### src/rtl/mem_bist.sv
`default_nettype none
// ============================================================================
// Module   : mem_bist
// Brief    : Built-in self-test initiator for a small register-file memory.
//            Writes pattern(a) = zext(a) ^ SEED to every location, reads
//            every location back, and reports pass/fail, a saturating
//            error count and the first failing address.
// Options  : define BIST_INV_PASS_EN to follow the first pass with a second
//            WRITE/READ/DRAIN pass using ~pattern(a).
// Revision : 1.0 - initial release
// ============================================================================
module mem_bist #(
    parameter int              DEPTH = 11,
    parameter int              AW    = 4,
    parameter int              DW    = 8,
    parameter logic [DW-1:0]   SEED  = 8'hA5
) (
    input  logic               clk,
    input  logic               rst,
    input  logic               start,
    output logic               wr,
    output logic               rd,
    output logic [AW-1:0]      addr,
    output logic [DW-1:0]      Datain,
    input  logic [DW-1:0]      Dataout,
    output logic               busy,
    output logic               done,
    output logic               pass,
    output logic [3:0]         err_count,
    output logic [AW-1:0]      fail_addr
);

    typedef enum logic [2:0] {
        S_IDLE  = 3'd0,
        S_WRITE = 3'd1,
        S_READ  = 3'd2,
        S_DRAIN = 3'd3,
        S_DONE  = 3'd4
    } state_t;

    localparam logic [AW-1:0] LAST_ADDR = AW'(DEPTH - 1);

    state_t        state_q, state_d;
    logic          wr_q, wr_d;
    logic          rd_q, rd_d;
    logic [AW-1:0] addr_q, addr_d;
    logic [DW-1:0] datain_q, datain_d;
    logic          busy_q, busy_d;
    logic          done_q, done_d;
    logic          pass_q, pass_d;
    logic [3:0]    err_count_q, err_count_d;
    logic [AW-1:0] fail_addr_q, fail_addr_d;
    logic [AW-1:0] prev_addr_q, prev_addr_d;

    logic [DW-1:0] w_flip;
    logic          w_last_pass;
    logic          w_cmp_en;
    logic          w_mismatch;
    logic [3:0]    w_err_upd;
    logic [AW-1:0] w_fail_upd;
    logic [AW-1:0] w_addr_inc;

    // Base test pattern: address zero-extended to data width, keyed by SEED.
    function automatic logic [DW-1:0] pattern(input logic [AW-1:0] a);
        return DW'(a) ^ SEED;
    endfunction

`ifdef BIST_INV_PASS_EN
    logic inv_q, inv_d;
    // The second pass stores and expects the complement of the base pattern.
    assign w_flip      = {DW{inv_q}};
    assign w_last_pass = inv_q;
`else
    assign w_flip      = '0;
    assign w_last_pass = 1'b1;
`endif

    assign w_addr_inc = addr_q + AW'(1);

    // Read data lags the address by one cycle, so the first READ cycle has
    // nothing to compare and DRAIN compares the final location.
    assign w_cmp_en   = ((state_q == S_READ) && (addr_q != '0)) || (state_q == S_DRAIN);
    assign w_mismatch = w_cmp_en && (Dataout != (pattern(prev_addr_q) ^ w_flip));

    // Saturating error counter and first-failure address capture.
    always_comb begin
        w_err_upd  = err_count_q;
        w_fail_upd = fail_addr_q;
        if (w_mismatch) begin
            if (err_count_q != 4'd15) begin
                w_err_upd = err_count_q + 4'd1;
            end
            if (err_count_q == 4'd0) begin
                w_fail_upd = prev_addr_q;
            end
        end
    end

    // Next-state and next-output computation for the test sequencer.
    always_comb begin
        state_d     = state_q;
        wr_d        = wr_q;
        rd_d        = rd_q;
        addr_d      = addr_q;
        datain_d    = datain_q;
        busy_d      = busy_q;
        done_d      = done_q;
        pass_d      = pass_q;
        err_count_d = w_err_upd;
        fail_addr_d = w_fail_upd;
        prev_addr_d = addr_q;
`ifdef BIST_INV_PASS_EN
        inv_d       = inv_q;
`endif
        case (state_q)
            S_IDLE, S_DONE: begin
                if (start) begin
                    state_d     = S_WRITE;
                    wr_d        = 1'b1;
                    rd_d        = 1'b0;
                    addr_d      = '0;
                    datain_d    = pattern('0);
                    busy_d      = 1'b1;
                    done_d      = 1'b0;
                    pass_d      = 1'b0;
                    err_count_d = 4'd0;
                    fail_addr_d = '0;
`ifdef BIST_INV_PASS_EN
                    inv_d       = 1'b0;
`endif
                end
            end
            S_WRITE: begin
                if (addr_q == LAST_ADDR) begin
                    state_d  = S_READ;
                    wr_d     = 1'b0;
                    rd_d     = 1'b1;
                    addr_d   = '0;
                    datain_d = '0;
                end else begin
                    addr_d   = w_addr_inc;
                    datain_d = pattern(w_addr_inc) ^ w_flip;
                end
            end
            S_READ: begin
                // On the last address rd stays high and addr holds for DRAIN.
                if (addr_q == LAST_ADDR) begin
                    state_d = S_DRAIN;
                end else begin
                    addr_d = w_addr_inc;
                end
            end
            S_DRAIN: begin
                if (!w_last_pass) begin
                    state_d  = S_WRITE;
                    wr_d     = 1'b1;
                    rd_d     = 1'b0;
                    addr_d   = '0;
                    datain_d = ~pattern('0);
`ifdef BIST_INV_PASS_EN
                    inv_d    = 1'b1;
`endif
                end else begin
                    state_d = S_DONE;
                    rd_d    = 1'b0;
                    busy_d  = 1'b0;
                    done_d  = 1'b1;
                    pass_d  = (w_err_upd == 4'd0);
                end
            end
            default: begin
                state_d = S_IDLE;
            end
        endcase
    end

    // State and registered outputs; reset clears everything and aborts a test.
    always_ff @(posedge clk) begin
        if (rst) begin
            state_q     <= S_IDLE;
            wr_q        <= 1'b0;
            rd_q        <= 1'b0;
            addr_q      <= '0;
            datain_q    <= '0;
            busy_q      <= 1'b0;
            done_q      <= 1'b0;
            pass_q      <= 1'b0;
            err_count_q <= 4'd0;
            fail_addr_q <= '0;
            prev_addr_q <= '0;
`ifdef BIST_INV_PASS_EN
            inv_q       <= 1'b0;
`endif
        end else begin
            state_q     <= state_d;
            wr_q        <= wr_d;
            rd_q        <= rd_d;
            addr_q      <= addr_d;
            datain_q    <= datain_d;
            busy_q      <= busy_d;
            done_q      <= done_d;
            pass_q      <= pass_d;
            err_count_q <= err_count_d;
            fail_addr_q <= fail_addr_d;
            prev_addr_q <= prev_addr_d;
`ifdef BIST_INV_PASS_EN
            inv_q       <= inv_d;
`endif
        end
    end

    assign wr        = wr_q;
    assign rd        = rd_q;
    assign addr      = addr_q;
    assign Datain    = datain_q;
    assign busy      = busy_q;
    assign done      = done_q;
    assign pass      = pass_q;
    assign err_count = err_count_q;
    assign fail_addr = fail_addr_q;

endmodule
`default_nettype wire

### config.mk
export PLATFORM = ihp-sg13g2
export DESIGN_NAME = mem_bist
export DESIGN_NICKNAME = d
export VERILOG_FILES = /design/src/rtl/mem_bist.sv
export SDC_FILE = /design/constraint.sdc
export NUM_CORES = 1
export LEC_CHECK = 0
export CORE_MARGIN = 25
export CORE_UTILIZATION = 30
export CTS_CLUSTER_DIAMETER = 40
export DETAILED_ROUTE_END_ITERATION = 16
export DONT_BUFFER_PORTS = 1
export GPL_ROUTABILITY_DRIVEN = 1
export MAX_ROUTING_LAYER = Metal4
export SLEW_MARGIN = 40
export SYNTH_ARGS = -nofsm -noshare
export SYNTH_HDL_FRONTEND = slang
export SYNTH_SLANG_ARGS = --single-unit
### constraint.sdc
create_clock -name clk -period 1.2 [get_ports clk]
set_clock_uncertainty 0.2 [all_clocks]
set_input_delay 0.12 -clock clk [delete_from_list [all_inputs] [get_ports clk]]
set_output_delay 0.12 -clock clk [all_outputs]
set_load 0.005 [all_outputs]
==> results of run 1 <==
==> final cells by class <==
cell class,count,area (sq um)
clock inverter,3,16.3
sequential,29,1440
tie,31,225
fill,597,5540
inverter,8,45.4
multi-input combinational,114,1230
clock buffer,13,160
timing repair buffer,39,377
==> flip-flops by register name, indices dropped and copies added, names as in the netlist, 3 cells and up <==
name,count
prev_addr_q,4
state_q,3
err_count,4
Datain,5
addr,4
fail_addr,4
==> metal layers <==
layer	track usage (%)	routed length (um)
Metal3	6.94	2740
Metal2	9.02	3070
Metal4	0.0427	77
Metal5	-	0
==> report_power, final <==
part	internal, W	switching [W]	total, W
Combinational	0.0000548	0.0000728	0.000128
Clock	0.000318	0.000246	0.000564
Sequential	0.00134	0.0000137	0.00135
==> placed cells by master (no fill, tap or decap), types with 10 or more instances in the layout <==
cell type	count
sg13g2_tiehi	29
sg13g2_buf_1	28
sg13g2_dfrbpq_1	19
sg13g2_o21ai_1	12
sg13g2_buf_4	12
sg13g2_nand2_1	10
sg13g2_inv_1	10
sg13g2_dfrbpq_2	10
==> critical path, cell delays in order, from the launching register on <==
cell and delay, ps:
sg13g2_dfrbpq_2 190, sg13g2_buf_1 100, sg13g2_nor2_2 110, sg13g2_a22oi_1 120, sg13g2_o21ai_1 110, sg13g2_mux2_1 220
sg13g2_a21oi_2 60
==> logic make-up after synthesis <==
family | Yosys count | share of synthesized area [%]
simple gates | 69 | 23.5
compound gates | 33 | 12.2
flops | 29 | 51.0
buf+inv | 18 | 5.73
xor+xnor | 6 | 3.13
mux | 6 | 3.91
other cells | 2 | 0.521
==> path summary, 6_finish.rpt <==
kind | from | endpoint | slack [ps] | cells after the start
worst min-delay path | rst | addr[2] | -250 | 1
worst min register to register | rd | rd | 110 | 2
worst max-delay path | state_q[1] | addr[2] | -30 | 6
worst max register to register | state_q[1] | addr[2] | -30 | 6
==> metrics by stage <==
stage               worst slack [ps]  instances  TNS, ps  power (W)  util [%]
finish                         -27.5        237    -48.2    0.00205      38.7
CTS                            -11.9        235    -40.4    0.00206      37.5
detailed placement             -63.9        212     -264    0.00148      34.5
global placement               -9.29        212    -9.29    0.00148      34.5
floorplan                       4.64        192        0    0.00146         -
global route                   -73.1        237     -612    0.00214      38.7
==> repair_timing <==
item	CTS	global route
gates resized for setup	5	25
setup endpoints to repair	9	20
setup buffers	3	3
pin swaps	3	8
endpoints found under the hold margin	25	22
==> results by stage, run 1 <==
Final layout:
- The net count of the finished layout is 243.
- The number of antenna repair diodes is 0.
- The share of final-layout standard cells stronger than drive strength 1 is 19.4%.
- Once layout is done, the placed cells without fillers occupy 3490 sq um.
- The growth of design area from synthesis to finish is 25.3%.

Routing:
- The routed design has ~5.9 mm of wire.
- The DRC violation count after routing is 0.
- The number of antenna-violating nets in the routed design is 0.
- After detailed routing, the number of vias per cell comes to roughly 5.4.
- The number of search-and-repair iterations in the first detailed-routing pass is 4.
- The routed layout has 1,268 vias.
- The wire length per cell is 24.8 um.
- After the first detailed-routing iteration, the DRC count stood at 44.

Place:
- Routability-driven placement finished with a final weighted congestion of 0.661.
- The detailed-placement wirelength estimate is 4.59 mm.
- During placement, the flow inserted port buffers numbering 0.
- In this run the cell area measured after placement is 3110 sq um.

Logic synthesis:
- Among all flip-flop cells after synthesis, the most frequent one is sg13g2_dfrbpq_1.
- Summed over its instances, the top area cell type makes up 51.0% of the synthesized netlist area.
- For this run, the number of Yosys warnings is 1.
- The cell count after synthesis came out at 163.
- The number of storage elements in the synthesis netlist is 29.
- Of all cell types, the one taking the most synthesized area is sg13g2_dfrbpq_1.
- After synthesis, the netlist uses 36 different library cells.
- The commonest cells after synthesis are 29 x sg13g2_dfrbpq_1, 12 x sg13g2_o21ai_1, 10 x sg13g2_a21oi_1, 10 x sg13g2_nand2_1, 10 x sg13g2_nor2_1.
- The average instance area after synthesis is 17.1 sq um.
- Ranked by total cell area, the synthesized netlist is headed by sg13g2_dfrbpq_1 51%, sg13g2_mux2_1 3.9%, sg13g2_o21ai_1 3.9%.
- The most instantiated library cell after synthesis is sg13g2_dfrbpq_1.
- The mapped netlist covers 2790 sq um.
- Summing the sequential cell areas from Yosys gives 51.0% of the chip area.

Timing:
- Hold timing on the final database bottoms out at a slack of -250 ps.
- The final max-slew violation count was 0.
- The count of endpoints failing setup in the final report is 3.
- The worst path uses 102% of the clock period.
- The setup slack after layout is -27.5 ps.
- For this run, the top clock speed supported by timing is 815 MHz.
- The final hold violation count is 22.
- The number of max-fanout violations in the final report is 0.
- At the pin with the least slew margin, the transition time is 195 ps.
- Setup repair after global routing could not meet its margin everywhere.
- The max-slew headroom at the worst pin is 92.2%.
- The final critical path time including I/O delays and setup is 1230 ps.

Clocking:
- The clock-pin slew reported for the worst setup and hold paths after clock tree synthesis is 40 ps.
- TritonCTS built the clock tree.
- The clock sink total is 29.
- For the worst-skew pair, the clock arrives at the later sink with an insertion delay of between 200 and 250 ps.
- The master cell of the clock root buffer is sg13g2_buf_4.
- The number of hold-repair buffers added at the cts stage is 4.
- In this run, CTS created clock tree buffers numbering 9.
- The H-tree level count is 3.
- The maximum root-to-sink buffer count is 2.

Setup path:
- The worst setup path is launched from a flip-flop.
- The largest fanout of any net on the critical path is 4.
- For the worst setup path, the data required time is around 1100 ps.
- The kind of critical path is reg -> reg.
- The kind of end point of the critical path is a flip-flop.
- The data arrival at the endpoint of the critical path is about 1100 ps.

Die:
- The die is 146 um tall.
- The count of boundary I/O pins is 36.
- The number of cell rows is 25.
- The die span in x is about 150 um.
- The total die area is about 21,000 sq um.
- The initial standard-cell utilization of the core is 30.9%.
- The area inside the core boundary is 9030 sq um.
- The flow inserted 0 tap cells.

Pwr:
- The power density relative to cell area is about 600 nW/um^2.
- The analysis attributes to cell leakage a power of 357 nW.
- The peak supply drop is roughly 3.0 mV.

Global routing:
- Global routing used under 10% of the available tracks across all layers.
- The number of global-route vias before repair is 1,291.
- For this run the aggregate overflow at the end of global routing stands at 0.
- The number of antenna violations at the first check in global routing came to 0.
- Entering global routing, the biggest net connects 21 pins.
- The first global-routing pass estimated 8.94 mm of wire.

Flow run:
- The max-cap violation count is 0.

Worst hold path:
- The class of the tightest hold or removal check is in -> reg.

Status:
- The final reports fail on hold timing, setup timing.
- The flow ran to the end, but the final reports show violations.
Note: power is estimated with default switching activity, not from simulation.
==> run 2, diff against run 1 <==
==> constraint.sdc (replaced) <==
create_clock -name clk -period 1.25 [get_ports clk]
set_clock_uncertainty 0.2 [all_clocks]
set_input_delay 0.125 -clock clk [delete_from_list [all_inputs] [get_ports clk]]
set_output_delay 0.125 -clock clk [all_outputs]
set_load 0.005 [all_outputs]
==> run 2 against run 1 <==
The flow finishes with violations (hold timing). Clock power down 10%. Critical path depth stayed put. Sequential cell count did not move. Design area shrank 4.8%. Combinational power fell by 15%. Via count fell by 7.3%. Final cell count down 4.6%. Clock-buffer cell count shrank 4. Sequential share of layout area increased by 1.8 points. Maximum frequency increased by 0.50%. Worst hold slack improved by 0.90 ps. Non-clock buffer count shrank 7. Critical endpoint is now err_count[0]. Largest cell class unchanged.
==> results by stage, run 2 (same netlist as run 1, synthesis figures left out) <==
Final layout:
- The growth of design area from synthesis to finish is 19.3%.
- The top cell types in the final layout, fill and taps aside, are 29 x sg13g2_tiehi, 24 x sg13g2_dfrbpq_1, 21 x sg13g2_buf_1.
- The number of nets at the end of the flow is 236 (-2.9%).
- The number of antenna repair diodes came to 0 (unchanged).
- The flip-flop count of the largest register, all copies and words added was 5 (unchanged).
- The number of fillers in the final layout was 599 (+0.34%).
- The library cell used most frequently in the layout, excluding fill and tap cells, is sg13g2_tiehi.
- The share of final-layout standard cells stronger than drive strength 1 was 13.3% (-6.1 points).
- The final cell utilization of the core is 36.8% (-1.8 points).

Die:
- The total die area is 21,400 sq um (unchanged).
- The count of boundary I/O pins came to 36 (unchanged).
- The number of cell rows was 25 (unchanged).
- The tapcell count is 0 (unchanged).
- The initial standard-cell utilization of the core is 30.9% (unchanged).
- The vertical die dimension is 146 um (unchanged).
- The area inside the core boundary is 9030 sq um (unchanged).
- The die span in x is 146 um (unchanged).

Routing:
- The number of vias after detailed routing is 1,175 (-7.3%).
- The post-detailed-route via-to-cell ratio was 5.20 (-2.8%).
- The number of search-and-repair iterations in the first detailed-routing pass is 4 (unchanged).
- The wire length after detailed routing is 5.58 mm (-5.2%).
- The Metal2 wire length was 2.86 mm (-6.6%).
- The number of antenna-violating nets in the routed design came to 0 (unchanged).
- The wire length on Metal4 is 86 um (+12%).
- The wire length per cell is 24.7 um (-0.64%).
- The DRC violation count after routing was 0 (unchanged).
- The detailed router used layers up to and including Metal4.
- The Metal3 wire length came to 2.63 mm (-4.2%).
- The detailed router's first-iteration violation count is 71 (+61%).

Timing:
- The final critical path time including I/O delays and setup is 1220 ps (-6.12 ps).
- The number of max-fanout violations in the final report came to 0 (unchanged).
- The count of endpoints failing setup in the final report is 0 (-3).
- The final max-slew violation count is 0 (unchanged).
- The final period utilization is 97.7% (-4.6 points).
- The setup slack after layout is 28.7 ps (+56.1 ps).
- The worst hold margin is -249 ps (+0.899 ps).
- The max-slew headroom at the worst pin is 93.0% (+0.74 points).
- Setup repair after global routing could not meet its margin everywhere.
- The final hold violation count is 21 (-4.5%).
- The timing-limited maximum frequency was 819 MHz (+0.50%).
- The slew at the pin with the worst max-slew slack is 176 ps (-18.5 ps).

Place:
- The final RePlAce weighted congestion came to 0.632 (-4.4%).
- The count of buffers from port buffering is 0 (unchanged).
- The detailed-placement wirelength estimate is 4.37 mm (-4.8%).
- The pre-CTS worst setup slack is 25.0 ps (+88.9 ps).

Setup path:
- The cell family contributing the most delay on the critical path is simple AND/OR/NAND/NOR gates.
- The kind of critical path is reg -> reg.
- The critical path depth is 6 (unchanged).
- The library cell contributing the largest single delay on the critical path is sg13g2_nor4_2.
- The number of cells traversed by the worst register-to-register path came to 6 (unchanged).
- The largest fanout of any net on the critical path came to 3 (-1).
- The data arrival at the endpoint of the critical path is 1140 ps (about the same).
- The kind of end point of the critical path is a flip-flop.
- The worst setup path is launched from a flip-flop.
- The endpoint required time on the critical path came to 1160 ps (+60 ps).
- The signal on the critical path passes through xor2_1 > nor4_2 > buf_1 > a21o_1 > nand2b_1 > and3_1.
- The critical path buffer and inverter count was 1 (unchanged).
- The largest incremental delay on the critical path was 210 ps (about the same).

Pwr:
- The fraction of power consumed by combinational cells is 5.7% (-0.5 points).
- The leakage power total came to 364 nW (+1.9%).
- The overall power was 0.00191 W (-6.6%).
- The cell-internal power is 0.00160 W (-6.6%).
- The power density relative to cell area was 575 nW/um^2 (-1.9%).
- The sequential cell fraction of total power is 67.9% (+1.7 points).
- The peak supply drop is 3.08 mV (+3.1%).
- The switching power of the nets was 0.000311 W (-6.5%).
- The switching part of the total power is 16.3% (about the same).
- The part of the total power dissipated in the clock network came to 26.4% (-1.2 points).

Global routing:
- The overall fraction of global-route tracks in use is 5.22% (-0.26 points).
- The number of antenna violations at the first check in global routing is 0 (unchanged).
- The remaining global-route overflow is 0 (unchanged).
- The wire length of the first global-routing pass is 8.40 mm (-6.1%).
- The maximum number of pins on one net before global-route repair was 21 (unchanged).
- The number of global-route vias before repair is 1,217 (-5.7%).

Clocking:
- The clock-pin slew reported for the worst setup and hold paths after clock tree synthesis is 40 ps (about the same).
- The H-tree level count is 3 (unchanged).
- The clock latency on the worst-skew pair is 220 ps (about the same).
- The maximum root-to-sink buffer count is 2 (unchanged).
- The master cell of the clock root buffer is sg13g2_buf_4.
- The clock sink total was 29 (unchanged).
- The total clock buffers created by CTS is 9 (unchanged).
- The TritonCTS clock tree is built.

Worst hold path:
- The class of the tightest hold or removal check is in -> reg.
- The worst hold path depth came to 1 (unchanged).

Flow run:
- The max-cap violation count is 0 (unchanged).

Status:
- The final reports fail on hold timing.
- The flow ran to the end, but the final reports show violations.
[run 2: changes by cell type in the layout (fill, tap and decap cells not counted), moves of 2 or more]
cell | previous run | this run
sg13g2_buf_1 | 28 | 21
sg13g2_dfrbpq_2 | 10 | 5
sg13g2_dfrbpq_1 | 19 | 24
sg13g2_buf_8 | 2 | 0
sg13g2_buf_4 | 12 | 9
[run 2: per-stage QoR]
| stage | cells | setup TNS (ps) | cell area, sq um | hold slack (ps) |
|---|---|---|---|---|
| global placement | 207 | 0 | 3070 | -12.8 |
| CTS | 223 | 0 | 3280 | -253 |
| finish | 226 | 0 | 3320 | -249 |
| detailed placement | 207 | 0 | 3070 | -8.39 |
| floorplan | 192 | 0 | 3000 | 12.2 |
| global route | 226 | -211 | 3320 | -281 |
[run 2: power by group through the flow]
stage	sequential [W]	combinational (W)	clock, W
after floorplan	0.00131	0.0000920	0
after global placement	0.00131	0.000104	0
after detailed placement	0.00131	0.000104	0
after CTS	0.00130	0.000108	0.000525
after global routing	0.00130	0.000122	0.000578
final	0.00130	0.000109	0.000505
[run 2: worst paths after layout]
kind / start / slack, ps / to
setup / recovery: prev_addr_q[1] / 30 / err_count[0]
hold / removal: rst / -250 / addr[2]
setup reg to reg: prev_addr_q[1] / 30 / err_count[0]
hold reg to reg: busy / 120 / busy
[run 2: layout make-up]
cell class	instances	area [sq um]	area share, %
clock buffers	9	131	3.93
clock inverters	3	16.3	0.492
inverters	8	43.5	1.31
multi-input cells	114	1200	36.0
flip-flops and latches	29	1430	43.0
tie cells	31	225	6.77
repair buffers	32	281	8.47
[run 2: per-layer routing]
metal	track usage, %	vias to the layer above
Metal1	-	669
Metal2	8.61	491
Metal3	6.62	15
Metal4	0	0
Metal5	-	-
[run 2: timing repair]
action                     CTS  global route
hold endpoints to repair    25            22
hold buffers                 4             1
setup buffers                0             3
setup endpoints to repair    0            15
gates resized for setup      0             9
==> run 3, diff against run 2 <==
--- a/config.mk
+++ b/config.mk
@@ -6,12 +6,13 @@
 export NUM_CORES = 1
 export LEC_CHECK = 0
 export CORE_MARGIN = 25
-export CORE_UTILIZATION = 30
+export CORE_UTILIZATION = 35
 export CTS_CLUSTER_DIAMETER = 40
 export DETAILED_ROUTE_END_ITERATION = 16
 export DONT_BUFFER_PORTS = 1
 export GPL_ROUTABILITY_DRIVEN = 1
 export MAX_ROUTING_LAYER = Metal4
+export RECOVER_POWER = 25
 export SLEW_MARGIN = 40
 export SYNTH_ARGS = -nofsm -noshare
 export SYNTH_HDL_FRONTEND = slang
==> run 3 against run 2 <==
Clock power decreased by 2%. Largest power group unchanged. Critical endpoint is now fail_addr[3]. Worst setup slack improved by 21 ps. Core utilization grew 6.7 points. The run still ends with hold timing unresolved. Highest routed layer unchanged.
==> results by stage, run 3 (same netlist as run 1, synthesis figures left out) <==
Setup path:
- The largest fanout of any net on the critical path is 7 (+4).
- The setup path with the least slack is of type reg -> reg.
- The endpoint required time on the critical path is 1150 ps (about the same).
- The nature of the critical path startpoint is a flip-flop.
- The data arrival at the endpoint of the critical path was 1100 ps (-40 ps).
- The kind of end point of the critical path is a flip-flop.

Routing:
- The post-detailed-route via-to-cell ratio is 5.34 (+2.8%).
- The number of antenna-violating nets in the routed design is 0 (unchanged).
- The wire length per cell is 23.6 um (-4.5%).
- The number of search-and-repair iterations in the first detailed-routing pass is 4 (unchanged).
- The detailed router's first-iteration violation count is 83 (+17%).
- The DRC violation count after routing is 0 (unchanged).
- The number of vias after detailed routing is 1,218 (+3.7%).
- The wire length after detailed routing is 5.38 mm (-3.6%).

Worst hold path:
- The tightest min-delay check is of the in -> reg type.

Global routing:
- The remaining global-route overflow is 0 (unchanged).
- The maximum number of pins on one net before global-route repair is 21 (unchanged).
- The wire length of the first global-routing pass is 7.95 mm (-5.3%).
- The number of antenna violations at the first check in global routing is 0 (unchanged).
- The number of global-route vias before repair is 1,228 (+0.90%).
- The overall fraction of global-route tracks in use is 5.31% (+0.093 points).

Die:
- The area inside the core boundary is 7680 sq um (-15%).
- The tapcell count is 0 (unchanged).
- The initial standard-cell utilization of the core is 36.3% (+5.4 points).
- The die span in x is 139 um (-4.9%).
- The number of cell rows came to 23 (-8.0%).
- The count of boundary I/O pins is 36 (unchanged).
- The total die area is 19,400 sq um (-9.5%).
- The vertical die dimension came to 139 um (-4.9%).

Pwr:
- The power density relative to cell area was 570 nW/um^2 (-0.91%).
- The leakage power total is 280 nW (-23%).
- The peak supply drop was 4.99 mV (+62%).

Place:
- The count of buffers from port buffering is 0 (unchanged).
- The pre-CTS worst setup slack is 15.7 ps (-9.25 ps).
- The final RePlAce weighted congestion is 0.666 (+5.4%).
- The detailed-placement wirelength estimate is 4.12 mm (-5.7%).

Timing:
- The count of endpoints failing setup in the final report was 0 (unchanged).
- The number of max-fanout violations in the final report is 0 (unchanged).
- The total negative slack for setup checks was 0 ps (unchanged).
- The final hold violation count is 21 (unchanged).
- The final critical path time including I/O delays and setup came to 1200 ps (-20.8 ps).
- The setup slack after layout is 49.4 ps (+20.8 ps).
- The max-slew headroom at the worst pin came to 92.4% (-0.61 points).
- The final max-slew violation count came to 0 (unchanged).
- The timing-limited maximum frequency is 833 MHz (+1.7%).
- The worst hold margin is -252 ps (-2.88 ps).
- The slew at the pin with the worst max-slew slack is 191 ps (+15.3 ps).
- Setup repair after global routing could not meet its margin everywhere.
- The final period utilization is 96.0% (-1.7 points).

Clocking:
- The master cell of the clock root buffer is sg13g2_buf_4.
- TritonCTS built the clock tree.
- The maximum root-to-sink buffer count came to 2 (unchanged).
- The clock sink total came to 29 (unchanged).
- The H-tree level count is 3 (unchanged).
- The total clock buffers created by CTS was 9 (unchanged).
- The clock-pin slew reported for the worst setup and hold paths after clock tree synthesis is 40 ps (about the same).
- The clock latency on the worst-skew pair came to 220 ps (about the same).

Status:
- The run finished, with violations left.
- The checks that failed: hold timing.

Final layout:
- The number of nets at the end of the flow is 238 (+0.85%).
- The library cells used most frequently in the layout, excluding fill and tap cells, are 29 x sg13g2_tiehi, 25 x sg13g2_dfrbpq_1, 22 x sg13g2_buf_1.
- The library cell used most frequently in the layout, excluding fill and tap cells, is sg13g2_tiehi.
- The growth of design area from synthesis to finish is 20.0%.
- The flip-flop count of the largest register, all copies and words added came to 5 (unchanged).
- The share of final-layout standard cells stronger than drive strength 1 is 13.6% (+0.32 points).
- The number of antenna repair diodes came to 0 (unchanged).

Flow run:
- The max-cap violation count is 0 (unchanged).
[run 3: cell count changes in the layout (fill, tap and decap cells not counted), sizes merged]
cell / previous run / this run
buf: 37 / 39
[run 3: cell type report]
type	count	area (sq um)
Fill cell	493	4340
Multi-Input combinational cell	114	1200
Sequential cell	29	1430
Clock buffer	9	131
Clock inverter	3	16.3
Timing Repair Buffer	34	298
Tie cell	31	225
Inverter	8	43.5
[run 3: per-stage QoR]
stage	utilization [%]	area [sq um]	cells	hold slack, ps	total power, W
2_1_floorplan	-	3000	192	12.2	0.00140
3_3_place_gp	40.1	3080	210	-10.8	0.00141
3_5_place_dp	40.1	3080	210	-10.8	0.00141
4_1_cts	42.9	3290	226	-249	0.00192
5_1_grt	43.5	3340	228	-264	0.00197
6_report	43.5	3340	228	-252	0.00190
[run 3: path summary, 6_finish.rpt]
check / start / end / slack, ps / depth (start not counted)
setup / recovery: state_q[0] / fail_addr[3] / 50 / 5
hold / removal: rst / addr[2] / -250 / 1
setup reg to reg: state_q[0] / fail_addr[3] / 50 / 5
hold reg to reg: done / done / 110 / 2
[run 3: what timing repair did]
item,CTS,global route
resized for setup,0,15
setup buffers,0,2
hold endpoints to repair,25,22
hold buffers,4,1
setup endpoints to repair,0,18
[run 3: layer usage]
metal   share of wire, %  vias up  routed length (um)  global-route usage (%)
Metal5                 0        -                   0                       -
Metal4               2.3        0                 121                       0
Metal3                46       21                2470                    6.39
Metal2                52      516                2780                    9.23
Metal1                 -      681                   -                       -
[run 3: critical path, cell delays in order (launching register included)]
cell and delay, ps:
sg13g2_dfrbpq_2 220, sg13g2_or4_1 210, sg13g2_o21ai_1 140, sg13g2_a21oi_2 70, sg13g2_nand2_2 80, sg13g2_mux2_1 170
[run 3: where the power goes]
part / switching [W] / internal, W / total (W)
combinational: 0.0000626 / 0.0000465 / 0.000109
clock: 0.000227 / 0.000269 / 0.000496
sequential: 0.0000140 / 0.00129 / 0.00130
